File: config.mk
export PLATFORM = asap7
export DESIGN_NAME = fetch_ctrl_flat
export DESIGN_NICKNAME = d
export VERILOG_FILES = /design/src/rtl/fetch_ctrl_if.sv /design/src/rtl/fetch_ctrl.sv /design/src/flat_wrapper.sv
export SDC_FILE = /design/constraint.sdc
export NUM_CORES = 1
export LEC_CHECK = 0
export ABC_AREA = 1
export BUFFER_PORTS_ARGS = -buffer_cell BUFx3_ASAP7_75t_R
export CAP_MARGIN = 10
export CORE_ASPECT_RATIO = 2
export CORE_MARGIN = 3
export CORE_UTILIZATION = 57
export CORNER = BC
export DETAILED_ROUTE_END_ITERATION = 16
export GPL_TIMING_DRIVEN = 0
export MAX_ROUTING_LAYER = M5
export PLACE_DENSITY_LB_ADDON = 0.25
export SLEW_MARGIN = 40
export SYNTH_ARGS = -nofsm -noshare
export SYNTH_HDL_FRONTEND = slang
export SYNTH_SLANG_ARGS = --single-unit
export TNS_END_PERCENT = 20
File: constraint.sdc
# times in ps, capacitances in fF
create_clock -name clk -period 350 [get_ports clk]
set_clock_uncertainty 20 [all_clocks]
set_input_delay 70 -clock clk [delete_from_list [all_inputs] [get_ports clk]]
set_output_delay 70 -clock clk [all_outputs]
set_load 1 [all_outputs]
File: src/rtl/fetch_ctrl_if.sv
// rtl/fetch_ctrl_if.sv - fetch controller memory, redirect and decode-side signal bundle
interface fetch_ctrl_if;
  logic [31:0] mem_addr;
  logic [31:0] mem_instr;
  logic        redirect_valid;
  logic [31:0] redirect_pc;
  logic        halt_req;
  logic        out_valid;
  logic        out_ready;
  logic [31:0] out_instr;
  logic [31:0] out_pc;
  logic        halted;
  logic        fetch_err;

  modport master (
    output mem_addr, out_valid, out_instr, out_pc, halted, fetch_err,
    input  mem_instr, redirect_valid, redirect_pc, halt_req, out_ready
  );

  modport slave (
    input  mem_addr, out_valid, out_instr, out_pc, halted, fetch_err,
    output mem_instr, redirect_valid, redirect_pc, halt_req, out_ready
  );
endinterface

File: src/rtl/fetch_ctrl.sv
// rtl/fetch_ctrl.sv - instruction fetch controller with 2-entry output buffer
// Optional misaligned-redirect trap: define FETCH_MISALIGN_TRAP_EN.
module fetch_ctrl #(
  parameter logic [31:0] RESET_PC  = 32'h0000_0000,
  parameter int          MEM_WORDS = 32
) (
  input  logic      clk,
  input  logic      rst,
  fetch_ctrl_if.master bus
);

  typedef enum logic {FETCH = 1'b0, HALTED = 1'b1} state_t;

  localparam logic [31:0] PC_SPAN = 32'(MEM_WORDS * 4);

  state_t      state, state_nxt;
  logic [31:0] fetch_pc, pc_inc, redir_target;
  logic [31:0] head_pc, head_instr, tail_pc, tail_instr;
  logic [1:0]  count;
  logic        pop, fill, redir_ok, misalign, fill_head;

  always_comb begin
    state_nxt    = state;
    pop          = (count != 2'd0) && bus.out_ready;
    fill         = 1'b0;
    redir_ok     = 1'b0;
    misalign     = 1'b0;
    redir_target = bus.redirect_pc & 32'hFFFF_FFFC;
    pc_inc       = fetch_pc + 32'd4;
    if (pc_inc >= PC_SPAN) pc_inc = 32'd0;
    if (bus.redirect_valid) begin
`ifdef FETCH_MISALIGN_TRAP_EN
      misalign  = (bus.redirect_pc[1:0] != 2'b00);
`endif
      redir_ok  = !misalign;
      state_nxt = (misalign || bus.halt_req) ? HALTED : FETCH;
    end else if (state == FETCH) begin
      if (bus.halt_req) state_nxt = HALTED;
      else              fill = (count != 2'd2) || pop;
    end
  end

  always_ff @(posedge clk) begin
    if (rst) state <= FETCH;
    else     state <= state_nxt;
  end

  // New word lands in the head slot only if the buffer is empty after this cycle's pop.
  assign fill_head = (count == 2'd0) || (count == 2'd1 && pop);

  always_ff @(posedge clk) begin
    if (rst) begin
      fetch_pc   <= RESET_PC;
      count      <= 2'd0;
      head_pc    <= 32'd0;
      head_instr <= 32'd0;
      tail_pc    <= 32'd0;
      tail_instr <= 32'd0;
    end else if (bus.redirect_valid) begin
      count <= 2'd0;
      if (redir_ok) fetch_pc <= redir_target;
    end else begin
      count <= count + {1'b0, fill} - {1'b0, pop};
      if (pop) begin
        head_pc    <= tail_pc;
        head_instr <= tail_instr;
      end
      if (fill) begin
        fetch_pc <= pc_inc;
        if (fill_head) begin
          head_pc    <= fetch_pc;
          head_instr <= bus.mem_instr;
        end else begin
          tail_pc    <= fetch_pc;
          tail_instr <= bus.mem_instr;
        end
      end
    end
  end

`ifdef FETCH_MISALIGN_TRAP_EN
  logic err_q;
  always_ff @(posedge clk) begin
    if (rst) err_q <= 1'b0;
    else     err_q <= err_q | misalign;
  end
  assign bus.fetch_err = err_q;
`else
  assign bus.fetch_err = 1'b0;
`endif

  assign bus.mem_addr  = fetch_pc;
  assign bus.out_valid = (count != 2'd0);
  assign bus.out_pc    = head_pc;
  assign bus.out_instr = head_instr;
  assign bus.halted    = (state == HALTED);

endmodule

File: src/flat_wrapper.sv
// flat-port wrapper written by rule: the top's interface ports become plain ports
module fetch_ctrl_flat 
#(
  parameter logic [31:0] RESET_PC  = 32'h0000_0000,
  parameter int          MEM_WORDS = 32
)
  (clk, rst, bus_mem_addr, bus_out_valid, bus_out_instr, bus_out_pc, bus_halted, bus_fetch_err, bus_mem_instr, bus_redirect_valid, bus_redirect_pc, bus_halt_req, bus_out_ready);
  fetch_ctrl_if bus_i ();
  input  logic clk;
  input  logic rst;
  output wire logic [$bits(bus_i.mem_addr)-1:0] bus_mem_addr;
  output wire logic [$bits(bus_i.out_valid)-1:0] bus_out_valid;
  output wire logic [$bits(bus_i.out_instr)-1:0] bus_out_instr;
  output wire logic [$bits(bus_i.out_pc)-1:0] bus_out_pc;
  output wire logic [$bits(bus_i.halted)-1:0] bus_halted;
  output wire logic [$bits(bus_i.fetch_err)-1:0] bus_fetch_err;
  input wire logic [$bits(bus_i.mem_instr)-1:0] bus_mem_instr;
  input wire logic [$bits(bus_i.redirect_valid)-1:0] bus_redirect_valid;
  input wire logic [$bits(bus_i.redirect_pc)-1:0] bus_redirect_pc;
  input wire logic [$bits(bus_i.halt_req)-1:0] bus_halt_req;
  input wire logic [$bits(bus_i.out_ready)-1:0] bus_out_ready;
  assign bus_mem_addr = bus_i.mem_addr;
  assign bus_out_valid = bus_i.out_valid;
  assign bus_out_instr = bus_i.out_instr;
  assign bus_out_pc = bus_i.out_pc;
  assign bus_halted = bus_i.halted;
  assign bus_fetch_err = bus_i.fetch_err;
  assign bus_i.mem_instr = bus_mem_instr;
  assign bus_i.redirect_valid = bus_redirect_valid;
  assign bus_i.redirect_pc = bus_redirect_pc;
  assign bus_i.halt_req = bus_halt_req;
  assign bus_i.out_ready = bus_out_ready;
  fetch_ctrl #(.RESET_PC(RESET_PC), .MEM_WORDS(MEM_WORDS)) u_core (.clk(clk), .rst(rst), .bus(bus_i));
endmodule
File: asap7_excerpts/config.mk
# Some lines of asap7/config.mk
# The design's config.mk overrides what is set with ?=.
export DONT_USE_CELLS          = *x1p*_ASAP7* *xp*_ASAP7*
export DONT_USE_CELLS          += SDF* ICG*
export IO_PLACER_H             ?= M4
export IO_PLACER_V             ?= M5
export PLACE_DENSITY ?= 0.60
export MIN_ROUTING_LAYER       ?= M2
export MIN_CLK_ROUTING_LAYER   ?= M4
export MAX_ROUTING_LAYER       ?= M7
File: asap7_excerpts/tech.lef
# Some lines of asap7/lef/asap7_tech_1x_201209.lef
LAYER M2
  TYPE ROUTING ;
  DIRECTION HORIZONTAL ;
  WIDTH 0.018 ;
  PITCH 0.045 0.036 ;
END M2
LAYER M3
  TYPE ROUTING ;
  DIRECTION VERTICAL ;
  PITCH 0.036 ;
  WIDTH 0.018 ;
END M3
LAYER M4
  TYPE ROUTING ;
  DIRECTION HORIZONTAL ;
  PITCH 0.048 ;
  WIDTH 0.024 ;
END M4
LAYER M5
  TYPE ROUTING ;
  DIRECTION VERTICAL ;
  PITCH 0.048 ;
  WIDTH 0.024 ;
END M5
LAYER M6
  TYPE ROUTING ;
  DIRECTION HORIZONTAL ;
  PITCH 0.064 ;
  WIDTH 0.032 ;
END M6
LAYER M7
  TYPE ROUTING ;
  DIRECTION VERTICAL ;
  PITCH 0.064 ;
  WIDTH 0.032 ;
  TYPE ROUTING ;
  DIRECTION VERTICAL ;
END M7
# Some lines of asap7/lef/asap7sc7p5t_28_R_1x_220121a.lef
SITE asap7sc7p5t
  CLASS CORE ;
  SIZE 0.054 BY 0.270 ;
END asap7sc7p5t
File: asap7_excerpts/setRC.tcl
# Some lines of asap7/setRC.tcl
# kohm/um and fF/um, for estimates until the routed wires are extracted.
set_layer_rc -layer M2 -resistance 4.62311E-02 -capacitance 1.84542E-01
set_layer_rc -layer M3 -resistance 3.63251E-02 -capacitance 1.53955E-01
set_layer_rc -layer M4 -resistance 2.03083E-02 -capacitance 1.89434E-01
set_layer_rc -layer M5 -resistance 1.93005E-02 -capacitance 1.71593E-01
set_layer_rc -layer M6 -resistance 1.18619E-02 -capacitance 1.76146E-01
set_layer_rc -layer M7 -resistance 1.25311E-02 -capacitance 1.47030E-01
set_wire_rc -signal -resistance 3.23151E-02 -capacitance 1.73323E-01
set_wire_rc -clock -resistance 5.13971E-02 -capacitance 1.44549E-01
File: asap7_excerpts/cells.lib
/* Excerpt of the cell library that the flow read, with its values unchanged. Cells: for some kinds
   of gate, the type with the most instances after synthesis of the first run. Some cells of the
   worst setup path after layout of the first run are included. Delay tables are given for some arcs
   of that path. Further tables are examples, with their first few index points only. All files have
   the units and conditions of the first. Everything else is left out. */
/* asap7/lib/NLDM/asap7sc7p5t_AO_RVT_FF_nldm_211120.lib.gz */
library (asap7sc7p5t_AO_RVT_FF_nldm_211120) {
  delay_model : table_lookup;
  capacitive_load_unit (1,ff);
  leakage_power_unit : "1pW";
  time_unit : "1ps";
  voltage_unit : "1V";
  input_threshold_pct_fall : 50;
  input_threshold_pct_rise : 50;
  nom_temperature : 0;
  nom_voltage : 0.77;
  output_threshold_pct_fall : 50;
  output_threshold_pct_rise : 50;
  slew_lower_threshold_pct_fall : 10;
  slew_lower_threshold_pct_rise : 10;
  slew_upper_threshold_pct_fall : 90;
  slew_upper_threshold_pct_rise : 90;
  operating_conditions (PVT_0P77V_0C) {
    process : 1;
    temperature : 0;
    voltage : 0.77;
  }
  lu_table_template (delay_template_7x7_x1) {
    variable_1 : input_net_transition;
    variable_2 : total_output_net_capacitance;
  }
  cell (AOI21x1_ASAP7_75t_R) {
    area : 0.11664;
    pin (Y) {
      direction : output;
      function : "(!A1 * !B) + (!A2 * !B)";
      timing () {
        related_pin : "A2";
        timing_sense : negative_unate;
        timing_type : combinational;
        cell_rise (delay_template_7x7_x1) {
          index_1 ("5, 10, 20, 40, 80, 160, 320");
          index_2 ("0.36, 0.72, 1.44, 2.88, 5.76, 11.52, 23.04");
          values ( \
            "6.61904, 7.57595, 9.43794, 13.1391, 20.4504, 35.0378, 64.2007", \
            "7.76555, 8.77546, 10.6628, 14.3608, 21.6687, 36.3202, 65.4578", \
            "9.39493, 10.5845, 12.7651, 16.7629, 24.143, 38.7732, 67.8957", \
            "11.7534, 13.1869, 15.8286, 20.4805, 28.7235, 43.594, 72.5818", \
            "15.2158, 17.0023, 20.3459, 26.1667, 36.0269, 52.7429, 82.5106", \
            "20.6427, 22.9044, 27.1395, 34.3163, 46.5634, 66.3428, 100.886", \
            "29.273, 32.1719, 37.6842, 47.0505, 62.379, 87.3435, 128.041" \
          );
        }
      }
    }
    pin (A1) {
      direction : input;
      capacitance : 1.23979;
      rise_capacitance : 1.22328;
      fall_capacitance : 1.23979;
    }
    pin (A2) {
      direction : input;
      capacitance : 1.08977;
      rise_capacitance : 1.08884;
      fall_capacitance : 1.08977;
    }
    pin (B) {
      direction : input;
      capacitance : 1.24162;
      rise_capacitance : 1.24162;
      fall_capacitance : 1.23913;
    }
  }
}
/* asap7/lib/NLDM/asap7sc7p5t_INVBUF_RVT_FF_nldm_220122.lib.gz */
library (asap7sc7p5t_INVBUF_RVT_FF_nldm_211120) {
  cell (INVx1_ASAP7_75t_R) {
    area : 0.04374;
    leakage_power () {
      value : 32.6162;
    }
    pin (Y) {
      direction : output;
      function : "!A";
    }
    pin (A) {
      direction : input;
      capacitance : 0.683716;
      rise_capacitance : 0.683678;
      fall_capacitance : 0.683716;
    }
  }
}
/* asap7/lib/NLDM/asap7sc7p5t_SIMPLE_RVT_FF_nldm_211120.lib.gz */
library (asap7sc7p5t_SIMPLE_RVT_FF_nldm_250407) {
  lu_table_template (delay_template_7x7) {
    variable_1 : input_net_transition;
    variable_2 : total_output_net_capacitance;
  }
  cell (NAND2x1_ASAP7_75t_R) {
    area : 0.08748;
    cell_leakage_power : 73.0228;
    leakage_power () {
      value : 73.0228;
    }
    pin (Y) {
      direction : output;
      function : "(!A) + (!B)";
    }
    pin (A) {
      direction : input;
      capacitance : 1.07898;
      rise_capacitance : 1.07898;
      fall_capacitance : 1.04531;
    }
    pin (B) {
      direction : input;
      capacitance : 1.08055;
      rise_capacitance : 1.07894;
      fall_capacitance : 1.08055;
    }
  }
  cell (NAND2x2_ASAP7_75t_R) {
    area : 0.1458;
    pin (Y) {
      direction : output;
      function : "(!A) + (!B)";
      timing () {
        related_pin : "B";
        timing_sense : negative_unate;
        timing_type : combinational;
        cell_rise (delay_template_7x7) {
          index_1 ("5, 10, 20, 40, 80, 160, 320");
          index_2 ("1.44, 2.88, 5.76, 11.52, 23.04, 46.08, 92.16");
          values ( \
            "6.34255, 8.44249, 12.4331, 20.1678, 35.4578, 65.9191, 126.773", \
            "7.92297, 10.0419, 14.0515, 21.8378, 37.182, 67.673, 128.519", \
            "10.1703, 12.9648, 17.418, 25.23, 40.6147, 71.1516, 132.055", \
            "13.4707, 17.103, 22.9483, 32.1045, 47.5638, 78.1597, 139.102", \
            "18.4065, 23.1983, 30.8732, 42.9056, 61.3501, 92.3147, 153.208", \
            "26.0384, 32.2279, 42.4121, 58.3301, 82.613, 119.963, 181.664", \
            "38.362, 46.5426, 59.8287, 80.7345, 113.105, 162.384, 237.035" \
          );
        }
      }
    }
    pin (A) {
      direction : input;
      capacitance : 2.09909;
      rise_capacitance : 2.09909;
      fall_capacitance : 2.03619;
    }
    pin (B) {
      direction : input;
      capacitance : 2.22176;
      rise_capacitance : 2.21795;
      fall_capacitance : 2.22176;
    }
  }
}
/* asap7/lib/NLDM/asap7sc7p5t_SEQ_RVT_FF_nldm_220123.lib */
library (asap7sc7p5t_SEQ_RVT_FF_nldm_220123) {
  power_lut_template (passive_power_template_7x1) {
    variable_1 : input_transition_time;
  }
  cell (DFFHQNx1_ASAP7_75t_R) {
    area : 0.2916;
    leakage_power () {
      value : 150.698;
    }
    pin (QN) {
      direction : output;
      function : "IQN";
    }
    pin (CLK) {
      direction : input;
      capacitance : 0.52201;
      rise_capacitance : 0.517449;
      fall_capacitance : 0.52201;
      internal_power () {
        when : "(!D * !QN)";
        fall_power (passive_power_template_7x1) {
          index_1 ("5, 10, 20");
          values ( \
            "0.729938, 0.724046, 0.718802" \
          );
        }
      }
    }
    pin (D) {
      direction : input;
      capacitance : 0.62135;
      rise_capacitance : 0.62135;
      fall_capacitance : 0.619256;
    }
    ff (IQN,IQNN) {
      clocked_on : "CLK";
      next_state : "!D";
    }
  }
}
Use of the excerpt's cells after synthesis of the first run
Cells by type
  DFFHQNx1: count 158, area of all instances 46.073 um2
  NAND2x1: count 114, area of all instances 9.973 um2
  INVx1: count 110, area of all instances 4.811 um2
  AOI21x1: count 9, area of all instances 1.050 um2
  NAND2x2: count 7, area of all instances 1.021 um2
  types not in the excerpt (27): count 523, area of all instances 55.710 um2
  all cells: count 921, area of all instances 118.637 um2

Slew, load and delay along the final worst setup path of the first run
Extracted parasitics: loads include the wires, and delays are computed at the effective capacitance, not at the whole load.
Launch
  path type: reg-to-reg
  clock arrival at the launching flip-flop: 64.6 ps
Arc by arc
  DFFHQNx1: timing arc CLK->QN, transitions rise->rise, input wire delay 0.0 ps, slew at the input 12.5 ps, output load 6.29 fF, cell delay 55.0 ps
  NOR2x1: timing arc A->Y, transitions rise->fall, input wire delay 0.8 ps, slew at the input 46.2 ps, output load 3.42 fF, cell delay 24.4 ps
  NAND2x1: timing arc A->Y, transitions fall->rise, input wire delay 0.2 ps, slew at the input 29.3 ps, output load 2.20 fF, cell delay 19.4 ps
  NOR2x1: timing arc A->Y, transitions rise->fall, input wire delay 0.2 ps, slew at the input 22.5 ps, output load 2.33 fF, cell delay 15.9 ps
  NAND2x2: timing arc B->Y, transitions fall->rise, input wire delay 0.2 ps, slew at the input 18.8 ps, output load 4.26 fF, cell delay 14.4 ps
  INVx2: timing arc A->Y, transitions rise->fall, input wire delay 0.9 ps, slew at the input 19.4 ps, output load 4.25 fF, cell delay 11.6 ps
  NAND2x1: timing arc A->Y, transitions fall->rise, input wire delay 0.3 ps, slew at the input 15.6 ps, output load 2.84 fF, cell delay 17.0 ps
  XOR2x2: timing arc A->Y, transitions rise->rise, input wire delay 0.5 ps, slew at the input 23.2 ps, output load 1.13 fF, cell delay 27.6 ps
  NAND2x1: timing arc A->Y, transitions rise->fall, input wire delay 0.1 ps, slew at the input 8.3 ps, output load 2.90 fF, cell delay 10.7 ps
  NOR3x2: timing arc B->Y, transitions fall->rise, input wire delay 0.2 ps, slew at the input 16.2 ps, output load 8.37 fF, cell delay 19.6 ps
  NAND3x1: timing arc B->Y, transitions rise->fall, input wire delay 1.6 ps, slew at the input 33.5 ps, output load 1.18 fF, cell delay 10.9 ps
  AOI21x1: timing arc A2->Y, transitions fall->rise, input wire delay 0.1 ps, slew at the input 14.1 ps, output load 0.69 fF, cell delay 9.4 ps
End of the path
  data arrival time: 305.5 ps
  required time: 380.1 ps
  setup slack: 74.6 ps

==> flow_summary.rst, run 1 <==
.. list-table::
   :header-rows: 1

   * - Metric
     - Value
   * - Status
     - completed
   * - Relative slew slack
     - a little over four fifths
   * - Hold violation total from the final report
     - 0
   * - Hold Path Class
     - in2reg
   * - Max-cap viol count
     - 0
   * - XOR/XNOR share of the synthesized area
     - 1.63%
   * - Leakage power summed over all cells
     - between 80 and 90 nW
   * - Required time of the critical path
     - about 380 ps
   * - M3 Use GR
     - between 20% and 30%
   * - Most used flip-flop cell after synthesis
     - DFFHQNx1
   * - Number of nets in the finished design
     - 1,197
   * - Post-synthesis compound-gate area fraction
     - between 20% and 30%
   * - Largest fanout on the critical path
     - 5
   * - DP HPWL
     - ~2600 um
   * - M2 usage in global routing
     - between 15 and 20%
   * - Via count of the routed design
     - 8,918
   * - Area growth, synth to finish
     - 22.2%
   * - Unrepaired setup endpoints after global routing
     - false
   * - Post-placement cell area
     - between 100 and 150 um2
   * - Post-synthesis register bit count
     - roughly 160
   * - Dominant combinational cell family by area after synthesis
     - compound AO/OA/AOI/OAI gates
   * - Number of H-tree levels
     - 4
   * - Post-route DRC violation count
     - 0
   * - Global route overflow
     - 0
   * - Share of layout cells above drive strength 1
     - ~44%
   * - GR Layer Usage M4
     - under 10%
   * - Wire length of the first global-routing pass
     - 4740 um
   * - ANT cells
     - 0
   * - Post-Route Hold Slack
     - 2.75 ps
   * - Avg Synthesized Cell Area
     - ~0.13 um2
   * - Post-synthesis cell count
     - about 920
   * - Post-Route Setup TNS
     - 0 ps
   * - Finished layout cell area
     - approximately 140 um2
   * - Number of ports placed on the die boundary
     - 168
   * - Routability Congestion
     - between 0.6 and 0.7
   * - Vias in the first global route
     - around 8,500
   * - Signal arrival time at the worst endpoint
     - just over 300 ps
   * - Count of input and output buffers
     - around 160
   * - Maximum buffer depth of the clock tree
     - 2
   * - Yosys warnings
     - 1
   * - Register clock-pin slew on the reported worst setup and hold paths
     - between 10 and 15 ps
   * - Portion of the post-synthesis area used by sequential elements
     - 38.8%
   * - DR pass1 iterations
     - 4
   * - Areal power density over the cells
     - 12,000 nW/um2
   * - Overall power after layout
     - roughly 1.7 mW
   * - Fin worst setup slack
     - around 75 ps
   * - Setup violations, final
     - 0
   * - Final Max Slew Viols
     - 0
   * - WL/cell
     - about 2.5 um
   * - Worst IR Drop VDD
     - ~0.0077 V
   * - Post-synthesis cell type count
     - 32
   * - Worst slew pin tran
     - 51.0 ps
   * - Combined global-route utilization of all metal layers
     - about 11%
   * - TritonCTS clock tree
     - built
   * - Site Rows
     - 74
   * - Clock latency at the later pin of the worst-skew pair
     - ~66 ps
   * - Vertical die dimension
     - around 26 um
   * - Syn Std Cell Area
     - roughly 120 um2
   * - Cell type with the largest total area after synthesis
     - DFFHQNx1
   * - Startpoint type of the worst setup path
     - flip-flop
   * - Total of cells resized after clock tree synthesis
     - 0
   * - Adder and majority gate portion of the synthesized area
     - 0%
   * - Maximum number of pins on one net before global-route repair
     - 17
   * - Count of routing violations after the opening detailed-route iteration
     - 140
   * - Final Core Density
     - 71.5%
   * - Inserted Clock Buffers
     - 17
   * - Total placed cells including tap cells
     - roughly 1,200
   * - Count of antenna-violating nets left after detailed routing
     - 0
   * - Mean number of vias per cell
     - slightly below 7
   * - Simple-gate area share of the yosys netlist
     - about a fifth
   * - Max Clk Rate
     - between 3 and 4 GHz
   * - Starting density of the core
     - between 50% and 60%
   * - Minimum setup slack after placement
     - approximately 37 ps
   * - Global route hottest layer
     - M3
   * - Time the final worst path needs with I/O delays and setup
     - approximately 280 ps
   * - Leading cell type by number of instances after synthesis
     - DFFHQNx1
   * - Fraction of registers with async set or reset after synthesis
     - 0%
   * - Core area
     - 203 um2
   * - Total number of clock tree sinks
     - between 150 and 200
   * - Worst setup EP type
     - flip-flop
   * - Chip width
     - 16.2 um
   * - Full die area
     - roughly 430 um2
   * - Number of standard cells in the layout, taps in and fillers out
     - 1,289
   * - Aggregate routed wire length
     - around 3200 um
   * - Clock Root Buffer
     - BUFx4
   * - Period utilization
     - roughly four fifths
   * - List of most frequent post-synthesis cells
     - DFFHQNx1 (158), NAND2x1 (114), INVx1 (110), OA211x2 (92), NOR2x1 (71)
   * - Critical Setup Path Class
     - reg2reg
   * - Area share of the largest cell type after synthesis
     - between 30% and 40%
   * - Top post-synthesis cells by area
     - DFFHQNx1 (39%), OA211x2 (9.0%), NAND2x1 (8.4%)
## registers in the layout, indices dropped and copies added, names as in the netlist
| register | flops |
|---|---|
| u_core.bus.out_instr | 32 |
| u_core.tail_instr | 32 |
| u_core.bus.out_pc | 31 |
| u_core.bus.mem_addr | 30 |
| u_core.tail_pc | 30 |
| u_core.count | 2 |
| u_core.bus.halted | 1 |
## routing by layer
metal,up-vias,share of wire [%],routed length [um]
M4,92,11,344
M1,3501,-,-
M7,-,0,0
M6,0,0,0
M3,495,54,1730
M5,0,3.7,120
M2,4830,32,1020
## kinds of logic after synthesis
family / Yosys count
AOI/OAI and AO/OA: 304
DFF: 158
buffers and inverters: 185
other: 1
and+or+nand+nor: 261
xor gates and xnor gates: 12
## critical path: stages (launching register included)
cell and delay (ps):
DFFHQNx1 55, NOR2x1 24, NAND2x1 19, NOR2x1 16
NAND2x2 14, INVx2 12, NAND2x1 17, XOR2x2 28
NAND2x1 11, NOR3x2 20, NAND3x1 11, AOI21x1 9
## final cells by class
type	count	area, um2
buffer	72	5.44
clock buffer	28	5.67
clock inverter	4	0.350
fill	1078	57.9
inverter	113	4.99
multi-input combinational	577	62.1
sequential	158	46.1
tap	148	4.32
tie	3	0.131
timing repair buffer	186	15.9
## final timing paths
path	start	endpoint	slack, ps	cells past startpoint
min	bus_redirect_pc[5]	u_core.bus.mem_addr[5]	3	3
max	u_core.bus.mem_addr[7]	u_core.bus.mem_addr[2]	75	11
min reg2reg	u_core.bus.mem_addr[31]	u_core.bus.out_pc[31]	18	1
max reg2reg	u_core.bus.mem_addr[7]	u_core.bus.mem_addr[2]	75	11
## report_power, final
part | switching, mW | leakage [nW] | internal [mW]
Clock | 0.275 | 5.64 | 0.457
Sequential | 0.0213 | 25.8 | 0.720
Combinational | 0.124 | 58.4 | 0.140
Total | 0.420 | 89.9 | 1.32
## timing repair
item,in CTS,in global routing
hold endpoints to repair,18,7
hold buffers,18,7
setup buffers,0,0
## cell usage in the layout, fill, tap and decap left out, types with 2 or more instances in the layout
cell and n:
AND3x1 6, BUFx3 164, BUFx6f 2, NOR2x1 71
BUFx4f 3, INVx5 2, NAND3x1 11, AO21x1 52
OA21x2 53, AO32x1 12, AOI22x1 6, BUFx10 16
AOI211x1 30, INVx2 3, NAND2x1 114, INVx1 110
OA211x2 92, DFFHQNx1 158, XOR2x2 10, TIELOx1 3
BUFx12 4, AND2x2 41, NAND2x2 7, AOI21x1 9
AO22x1 26, NOR2x2 5, OAI21x1 24, INVx3 2
BUFx2 94, BUFx24 2
No activity file was read; power rests on OpenSTA's default activity.
==> run 2: changes to the inputs <==
--- a/config.mk
+++ b/config.mk
@@ -10,7 +10,7 @@
 export CAP_MARGIN = 10
 export CORE_ASPECT_RATIO = 2
 export CORE_MARGIN = 3
-export CORE_UTILIZATION = 57
+export CORE_UTILIZATION = 51
 export CORNER = BC
 export DETAILED_ROUTE_END_ITERATION = 16
 export GPL_TIMING_DRIVEN = 0
==> constraint.sdc (replaced) <==
# times in ps, capacitances in fF
create_clock -name clk -period 247 [get_ports clk]
set_clock_uncertainty 20 [all_clocks]
set_input_delay 49.4 -clock clk [delete_from_list [all_inputs] [get_ports clk]]
set_output_delay 49.4 -clock clk [all_outputs]
set_load 1 [all_outputs]
==> run 2 against run 1 <==
The flow now finishes with violations (setup timing). Count of clock-buffer cells in the layout fell by 4. Sequential power increased by 42%. Final cell count rose by 10%. Global-route usage is 0.19 points lower. Worst hold slack worse by 0.74 ps. Critical path depth shrank 1. Total power is 39% higher. Setup slack worse by 81 ps. Via count up 5.8%. Final area increased by 8.0%. Sequential share of layout area down 2.2 points.
==> flow_summary.rst, run 2 (same netlist as run 1, synthesis figures left out) <==
.. list-table::
   :header-rows: 1

   * - Metric
     - Value
   * - Time the final worst path needs with I/O delays and setup
     - 253 ps (was 275 ps)
   * - Post-route DRC violation count
     - 0 (unchanged)
   * - Full die area
     - 463 um2 (was 428 um2)
   * - Core area
     - 226 um2 (was 203 um2)
   * - Starting density of the core
     - 52.4% (was 58.5%)
   * - Clock Root Buffer
     - BUFx4 (unchanged)
   * - Number of ports placed on the die boundary
     - 168 (unchanged)
   * - Routability Congestion
     - 0.595 (was 0.601)
   * - Signal arrival time at the worst endpoint
     - 292 ps (was 306 ps)
   * - M2 WL
     - 1090 um (was 1020 um)
   * - Vertical die dimension
     - 27.6 um (was 26.4 um)
   * - Worst path slowest cell
     - DFFHQNx2 (was DFFHQNx1)
   * - Overall power after layout
     - 2.42 mW (was 1.74 mW)
   * - Post-placement cell area
     - 138 um2 (was 137 um2)
   * - Leakage power summed over all cells
     - 101 nW (was 89.9 nW)
   * - Worst slew pin tran
     - 51.1 ps (was 51.0 ps)
   * - Number of H-tree levels
     - 4 (unchanged)
   * - DP HPWL
     - 2640 um (was 2600 um)
   * - WL/cell
     - 2.39 um (was 2.49 um)
   * - Slowest stage delay, CP
     - 54 ps (was 55 ps)
   * - Post-Route Hold Slack
     - 2.01 ps (was 2.75 ps)
   * - Largest fanout on the critical path
     - 5 (unchanged)
   * - Required time of the critical path
     - 285 ps (was 380 ps)
   * - ANT cells
     - 0 (unchanged)
   * - Fill cell total of the finished layout
     - 1,180 (was 1,078)
   * - Vias in the first global route
     - 9,032 (was 8,456)
   * - Storage element area
     - 46.3 um2 (was 46.1 um2)
   * - Number of buffers and inverters on the critical path
     - 0 (was 1)
   * - Register clock-pin slew on the reported worst setup and hold paths
     - 13 ps (about the same)
   * - Total number of clock tree sinks
     - 158 (unchanged)
   * - Total placed cells including tap cells
     - 1,240 (was 1,232)
   * - Count of antenna-violating nets left after detailed routing
     - 0 (unchanged)
   * - Wire length of the first global-routing pass
     - 5080 um (was 4740 um)
   * - Hold Path Class
     - in2reg (unchanged)
   * - Post-Route Setup TNS
     - -27.5 ps (was 0 ps)
   * - Failing checks
     - setup timing
   * - Unrepaired setup endpoints after global routing
     - true (was false)
   * - Hold violation total from the final report
     - 0 (unchanged)
   * - Clock latency at the later pin of the worst-skew pair
     - 66 ps (about the same)
   * - WL M4
     - 361 um (was 344 um)
   * - Mean number of vias per cell
     - 6.63 (was 6.92)
   * - Number of standard cells in the layout, taps in and fillers out
     - 1,422 (was 1,289)
   * - Global route overflow
     - 0 (unchanged)
   * - Combined global-route utilization of all metal layers
     - 11.3% (was 11.5%)
   * - Minimum setup slack after placement
     - -36.4 ps (was 36.8 ps)
   * - Share of layout cells above drive strength 1
     - 52.4% (was 44.3%)
   * - Number of nets in the finished design
     - 1,324 (was 1,197)
   * - TritonCTS clock tree
     - built (unchanged)
   * - Max Clk Rate
     - 3.95 GHz (was 3.63 GHz)
   * - Count of routing violations after the opening detailed-route iteration
     - 230 (was 140)
   * - Areal power density over the cells
     - 15,400 nW/um2 (was 12,000 nW/um2)
   * - Leading cell type in the layout, fill and taps excluded
     - BUFx3 (unchanged)
   * - Relative slew slack
     - 84.0% (was 84.1%)
   * - DR pass1 iterations
     - 3 (was 4)
   * - Multi-input gate area in the final layout
     - 63.3 um2 (was 62.1 um2)
   * - Fin worst setup slack
     - -6.45 ps (was 74.6 ps)
   * - Period utilization
     - 103% (was 78.7%)
   * - Maximum number of pins on one net before global-route repair
     - 17 (unchanged)
   * - Via count of the routed design
     - 9,433 (was 8,918)
   * - Critical Setup Path Class
     - reg2reg (unchanged)
   * - Site Rows
     - 78 (was 74)
   * - Top library cells by usage in the layout, fill and taps aside
     - BUFx3 (208), BUFx2 (168), DFFHQNx1 (145) (was BUFx3 (164), DFFHQNx1 (158), NAND2x1 (114))
   * - Startpoint type of the worst setup path
     - flip-flop (unchanged)
   * - Worst setup EP type
     - flip-flop (unchanged)
   * - Area growth, synth to finish
     - 31.9% (was 22.2%)
   * - Ordered list of cells on the worst path
     - NOR2x2, NAND2x2, NOR2x2, AND2x4, NAND2x2, XOR2x2, NAND2x1, NOR3x2, NAND3x1, AOI21x1 (was NOR2x1, NAND2x1, NOR2x1, NAND2x2, INVx2, NAND2x1, XOR2x2, NAND2x1, NOR3x2, NAND3x1, AOI21x1)
   * - Inserted Clock Buffers
     - 17 (unchanged)
   * - Chip width
     - 16.8 um (was 16.2 um)
   * - Maximum buffer depth of the clock tree
     - 2 (unchanged)
   * - Max-cap viol count
     - 0 (unchanged)
   * - Sum of M3 wire segment lengths after detailed routing
     - 1860 um (was 1730 um)
   * - Final Core Density
     - 69.2% (was 71.5%)
   * - Worst IR Drop VDD
     - 0.0102 V (was 0.00768 V)
   * - Setup violations, final
     - 5 (was 0)
   * - Gate family responsible for the most delay along the worst path
     - simple AND/OR/NAND/NOR gates (unchanged)
   * - Status
     - complete, but fails checks (was completed)
   * - Count of input and output buffers
     - 161 (unchanged)
   * - Finished layout cell area
     - 157 um2 (was 145 um2)
   * - Final Max Slew Viols
     - 0 (unchanged)
   * - Aggregate routed wire length
     - 3400 um (was 3210 um)
## run 2: cell types whose count changed in the layout (fill, tap and decap cells not counted), sizes merged
cell,previous run,this run
CKINVDC,0,1
BUF,286,409
INV,117,118
## run 2: worst min-delay path, stage by stage
cell and delay, ps:
BUFx2 11, BUFx3 11, AO22x1 14, AND2x2 14
## run 2: where the power goes
part | switching [mW] | internal [mW]
clock network | 0.385 | 0.558
logic | 0.190 | 0.233
registers | 0.0300 | 1.02
total | 0.605 | 1.81
## run 2: worst paths after layout
check                                                to               startpoint  cells past startpoint  slack [ps]
worst max-delay path             u_core.bus.mem_addr[6]   u_core.bus.mem_addr[7]                     10          -6
worst min-delay path            u_core.bus.mem_addr[14]      bus_redirect_pc[14]                      4           2
worst max register to register   u_core.bus.mem_addr[6]   u_core.bus.mem_addr[7]                     10          -6
worst min register to register    u_core.bus.out_pc[31]  u_core.bus.mem_addr[31]                      1          19
## run 2: layout make-up
type	count	area share (%)
Timing Repair Buffer	313	16.6
Multi-Input combinational cell	577	40.4
Inverter	113	3.20
Tap cell	156	2.91
Buffer	72	3.71
Sequential cell	158	29.6
Clock inverter	6	0.466
Tie cell	3	0.0838
Clock buffer	24	3.07
## run 2: per-layer routing
| layer | track usage, % | vias to the layer above | part of all wire [%] |
|---|---|---|---|
| M7 | - | - | 0 |
| M6 | - | 0 | 0 |
| M5 | 1.95 | 0 | 2.7 |
| M4 | 3.77 | 79 | 11 |
| M3 | 20.1 | 473 | 55 |
| M2 | 15.8 | 5128 | 32 |
| M1 | - | 3753 | - |
## run 2: repair_timing
action,CTS,global route
endpoints found under the setup margin,117,121
gates cloned,0,0
hold buffers,108,3
setup buffers,31,10
gates resized for setup,31,11
pin swaps,33,10
endpoints found under the hold margin,102,3
==> run 3: changes to the inputs <==
--- a/config.mk
+++ b/config.mk
@@ -10,12 +10,12 @@
 export CAP_MARGIN = 10
 export CORE_ASPECT_RATIO = 2
 export CORE_MARGIN = 3
-export CORE_UTILIZATION = 51
+export CORE_UTILIZATION = 60
 export CORNER = BC
 export DETAILED_ROUTE_END_ITERATION = 16
 export GPL_TIMING_DRIVEN = 0
 export MAX_ROUTING_LAYER = M5
-export PLACE_DENSITY_LB_ADDON = 0.25
+export PLACE_DENSITY = 0.86
 export SLEW_MARGIN = 40
 export SYNTH_ARGS = -nofsm -noshare
 export SYNTH_HDL_FRONTEND = slang
==> constraint.sdc (replaced) <==
# times in ps, capacitances in fF
create_clock -name clk -period 300 [get_ports clk]
set_clock_uncertainty 20 [all_clocks]
set_input_delay 45 -clock clk [delete_from_list [all_inputs] [get_ports clk]]
set_output_delay 45 -clock clk [all_outputs]
set_load 1 [all_outputs]
==> run 3 against run 2 <==
The flow now finishes without violations. Maximum frequency is 10% lower. First-iteration DRC count is 19% lower. Register-to-register slack better by 24 ps. Core utilization is 11 points higher. Largest cell class unchanged.
==> flow_summary.rst, run 3 (same netlist as run 1, synthesis figures left out) <==
.. list-table::
   :header-rows: 1

   * - Metric
     - Value
   * - Status
     - completed (was complete, but fails checks)
   * - Top library cells by usage in the layout, fill and taps aside
     - BUFx2 (223), BUFx3 (164), DFFHQNx1 (158) (was BUFx3 (208), BUFx2 (168), DFFHQNx1 (145))
   * - Total number of clock tree sinks
     - 158 (unchanged)
   * - Full die area
     - 413 um2 (was 463 um2)
   * - Area growth, synth to finish
     - 29.3% (was 31.9%)
   * - Number of setup buffers added after CTS
     - 0 (was 31)
   * - DR pass1 iterations
     - 4 (was 3)
   * - Post-route DRC violation count
     - 0 (unchanged)
   * - Post-Route Setup TNS
     - 0 ps (was -27.5 ps)
   * - Final Max Slew Viols
     - 0 (unchanged)
   * - Global route overflow
     - 0 (unchanged)
   * - Vertical die dimension
     - 25.9 um (was 27.6 um)
   * - ANT cells
     - 0 (unchanged)
   * - WL/cell
     - 2.39 um (about the same)
   * - Mean number of vias per cell
     - 6.81 (was 6.63)
   * - Period utilization
     - 94.1% (was 103%)
   * - Core area
     - 192 um2 (was 226 um2)
   * - Relative slew slack
     - 84.3% (was 84.0%)
   * - Clock Root Buffer
     - BUFx4 (unchanged)
   * - Maximum number of pins on one net before global-route repair
     - 17 (unchanged)
   * - Site Rows
     - 72 (was 78)
   * - Signal arrival time at the worst endpoint
     - 317 ps (was 292 ps)
   * - Post-placement cell area
     - 137 um2 (was 138 um2)
   * - Count of antenna-violating nets left after detailed routing
     - 0 (unchanged)
   * - Largest fanout on the critical path
     - 10 (was 5)
   * - Count of routing violations after the opening detailed-route iteration
     - 186 (was 230)
   * - Leading cell type in the layout, fill and taps excluded
     - BUFx2 (was BUFx3)
   * - Via count of the routed design
     - 9,589 (was 9,433)
   * - Required time of the critical path
     - 334 ps (was 285 ps)
   * - Time the final worst path needs with I/O delays and setup
     - 282 ps (was 253 ps)
   * - Number of standard cells in the layout, taps in and fillers out
     - 1,409 (was 1,422)
   * - Clock latency at the later pin of the worst-skew pair
     - 64 ps (was 66 ps)
   * - Aggregate routed wire length
     - 3360 um (was 3400 um)
   * - Max-cap viol count
     - 0 (unchanged)
   * - Finished layout cell area
     - 153 um2 (was 157 um2)
   * - Slack of the worst reg-to-reg path
     - 18 ps (was -6 ps)
   * - Setup violations, final
     - 0 (was 5)
   * - Startpoint type of the worst setup path
     - flip-flop (unchanged)
   * - Worst setup EP type
     - flip-flop (unchanged)
   * - TritonCTS clock tree
     - built (unchanged)
   * - Inserted Clock Buffers
     - 17 (unchanged)
   * - Hold violation total from the final report
     - 0 (unchanged)
   * - Count of input and output buffers
     - 161 (unchanged)
   * - Overall power after layout
     - 1.98 mW (was 2.42 mW)
   * - Vias in the first global route
     - 9,241 (was 9,032)
   * - Share of layout cells above drive strength 1
     - 49.7% (was 52.4%)
   * - Register clock-pin slew on the reported worst setup and hold paths
     - 13 ps (about the same)
   * - Hold Path Class
     - in2reg (unchanged)
   * - Starting density of the core
     - 61.8% (was 52.4%)
   * - Leakage power summed over all cells
     - 95.0 nW (was 101 nW)
   * - Worst IR Drop VDD
     - 0.00676 V (was 0.0102 V)
   * - Number of ports placed on the die boundary
     - 168 (unchanged)
   * - Total of cells resized after clock tree synthesis
     - 0 (was 31)
   * - Number of H-tree levels
     - 4 (unchanged)
   * - Combined global-route utilization of all metal layers
     - 12.5% (was 11.3%)
   * - Chip width
     - 15.9 um (was 16.8 um)
   * - Critical Setup Path Class
     - reg2reg (unchanged)
   * - Maximum buffer depth of the clock tree
     - 2 (unchanged)
   * - Wire length of the first global-routing pass
     - 5000 um (was 5080 um)
   * - Unrepaired setup endpoints after global routing
     - false (was true)
   * - DP HPWL
     - 2570 um (was 2640 um)
   * - Max Clk Rate
     - 3.54 GHz (was 3.95 GHz)
   * - Number of nets in the finished design
     - 1,326 (was 1,324)
   * - Total placed cells including tap cells
     - 1,228 (was 1,240)
   * - Areal power density over the cells
     - 12,900 nW/um2 (was 15,400 nW/um2)
   * - Worst slew pin tran
     - 50.1 ps (was 51.1 ps)
   * - Routability Congestion
     - 0.617 (was 0.595)
-- run 3: path summary, 6_finish.rpt --
check,cells after the start,to,start
max,10,u_core.bus.out_instr[20],u_core.count[1]
min,4,u_core.bus.mem_addr[28],bus_redirect_pc[28]
min reg2reg,1,u_core.bus.out_pc[30],u_core.bus.mem_addr[30]
max reg2reg,10,u_core.bus.out_instr[20],u_core.count[1]
-- run 3: cell type report --
cell class,count,area [um2]
repair buffers,315,25.3
plain buffers,72,5.44
flip-flops and latches,158,46.1
inverters,113,4.99
clock inverters,4,0.292
multi-input cells,577,62.1
tie cells,3,0.131
clock buffers,23,4.86
fillers,911,38.7
well taps,144,4.20
-- run 3: metrics by stage --
step	hold slack [ps]	setup slack, ps	utilization, %
CTS	0.00983	25.5	79.6
detailed placement	20.3	8.94	71.3
finish	1.56	17.8	79.8
global placement	19.7	10.8	71.3
floorplan	19.0	45.6	-
global route	-0.0180	9.14	79.8
-- run 3: routing by layer --
metal	routed length (um)	vias up	global-route usage [%]	part of all wire [%]
M2	1020	5165	16.7	30
M1	-	3753	-	-
M3	1870	557	22.6	56
M4	349	114	3.78	10
M5	125	0	2.87	3.7
M6	0	0	-	0
M7	0	-	-	0
-- run 3: repair_timing --
item,in CTS,in global routing
hold buffers,147,7
hold endpoints to repair,102,8
endpoints found under the setup margin,0,0
-- run 3: power breakdown --
part / total (mW) / internal (mW) / leakage [nW] / switching (mW)
logic: 0.350 / 0.193 / 64.3 / 0.157
registers: 0.865 / 0.840 / 25.8 / 0.0251
clock network: 0.766 / 0.463 / 4.86 / 0.302
total: 1.98 / 1.50 / 95.0 / 0.484
-- run 3: critical path, cell delays in order, from the launching register on --
cell and delay, ps:
DFFHQNx1 38, INVx1 14, AND3x1 20, OR3x1 15, NOR2x1 24, NAND2x1 23
BUFx2 29, BUFx3 25, BUFx2 27, OA21x2 21, BUFx2 13
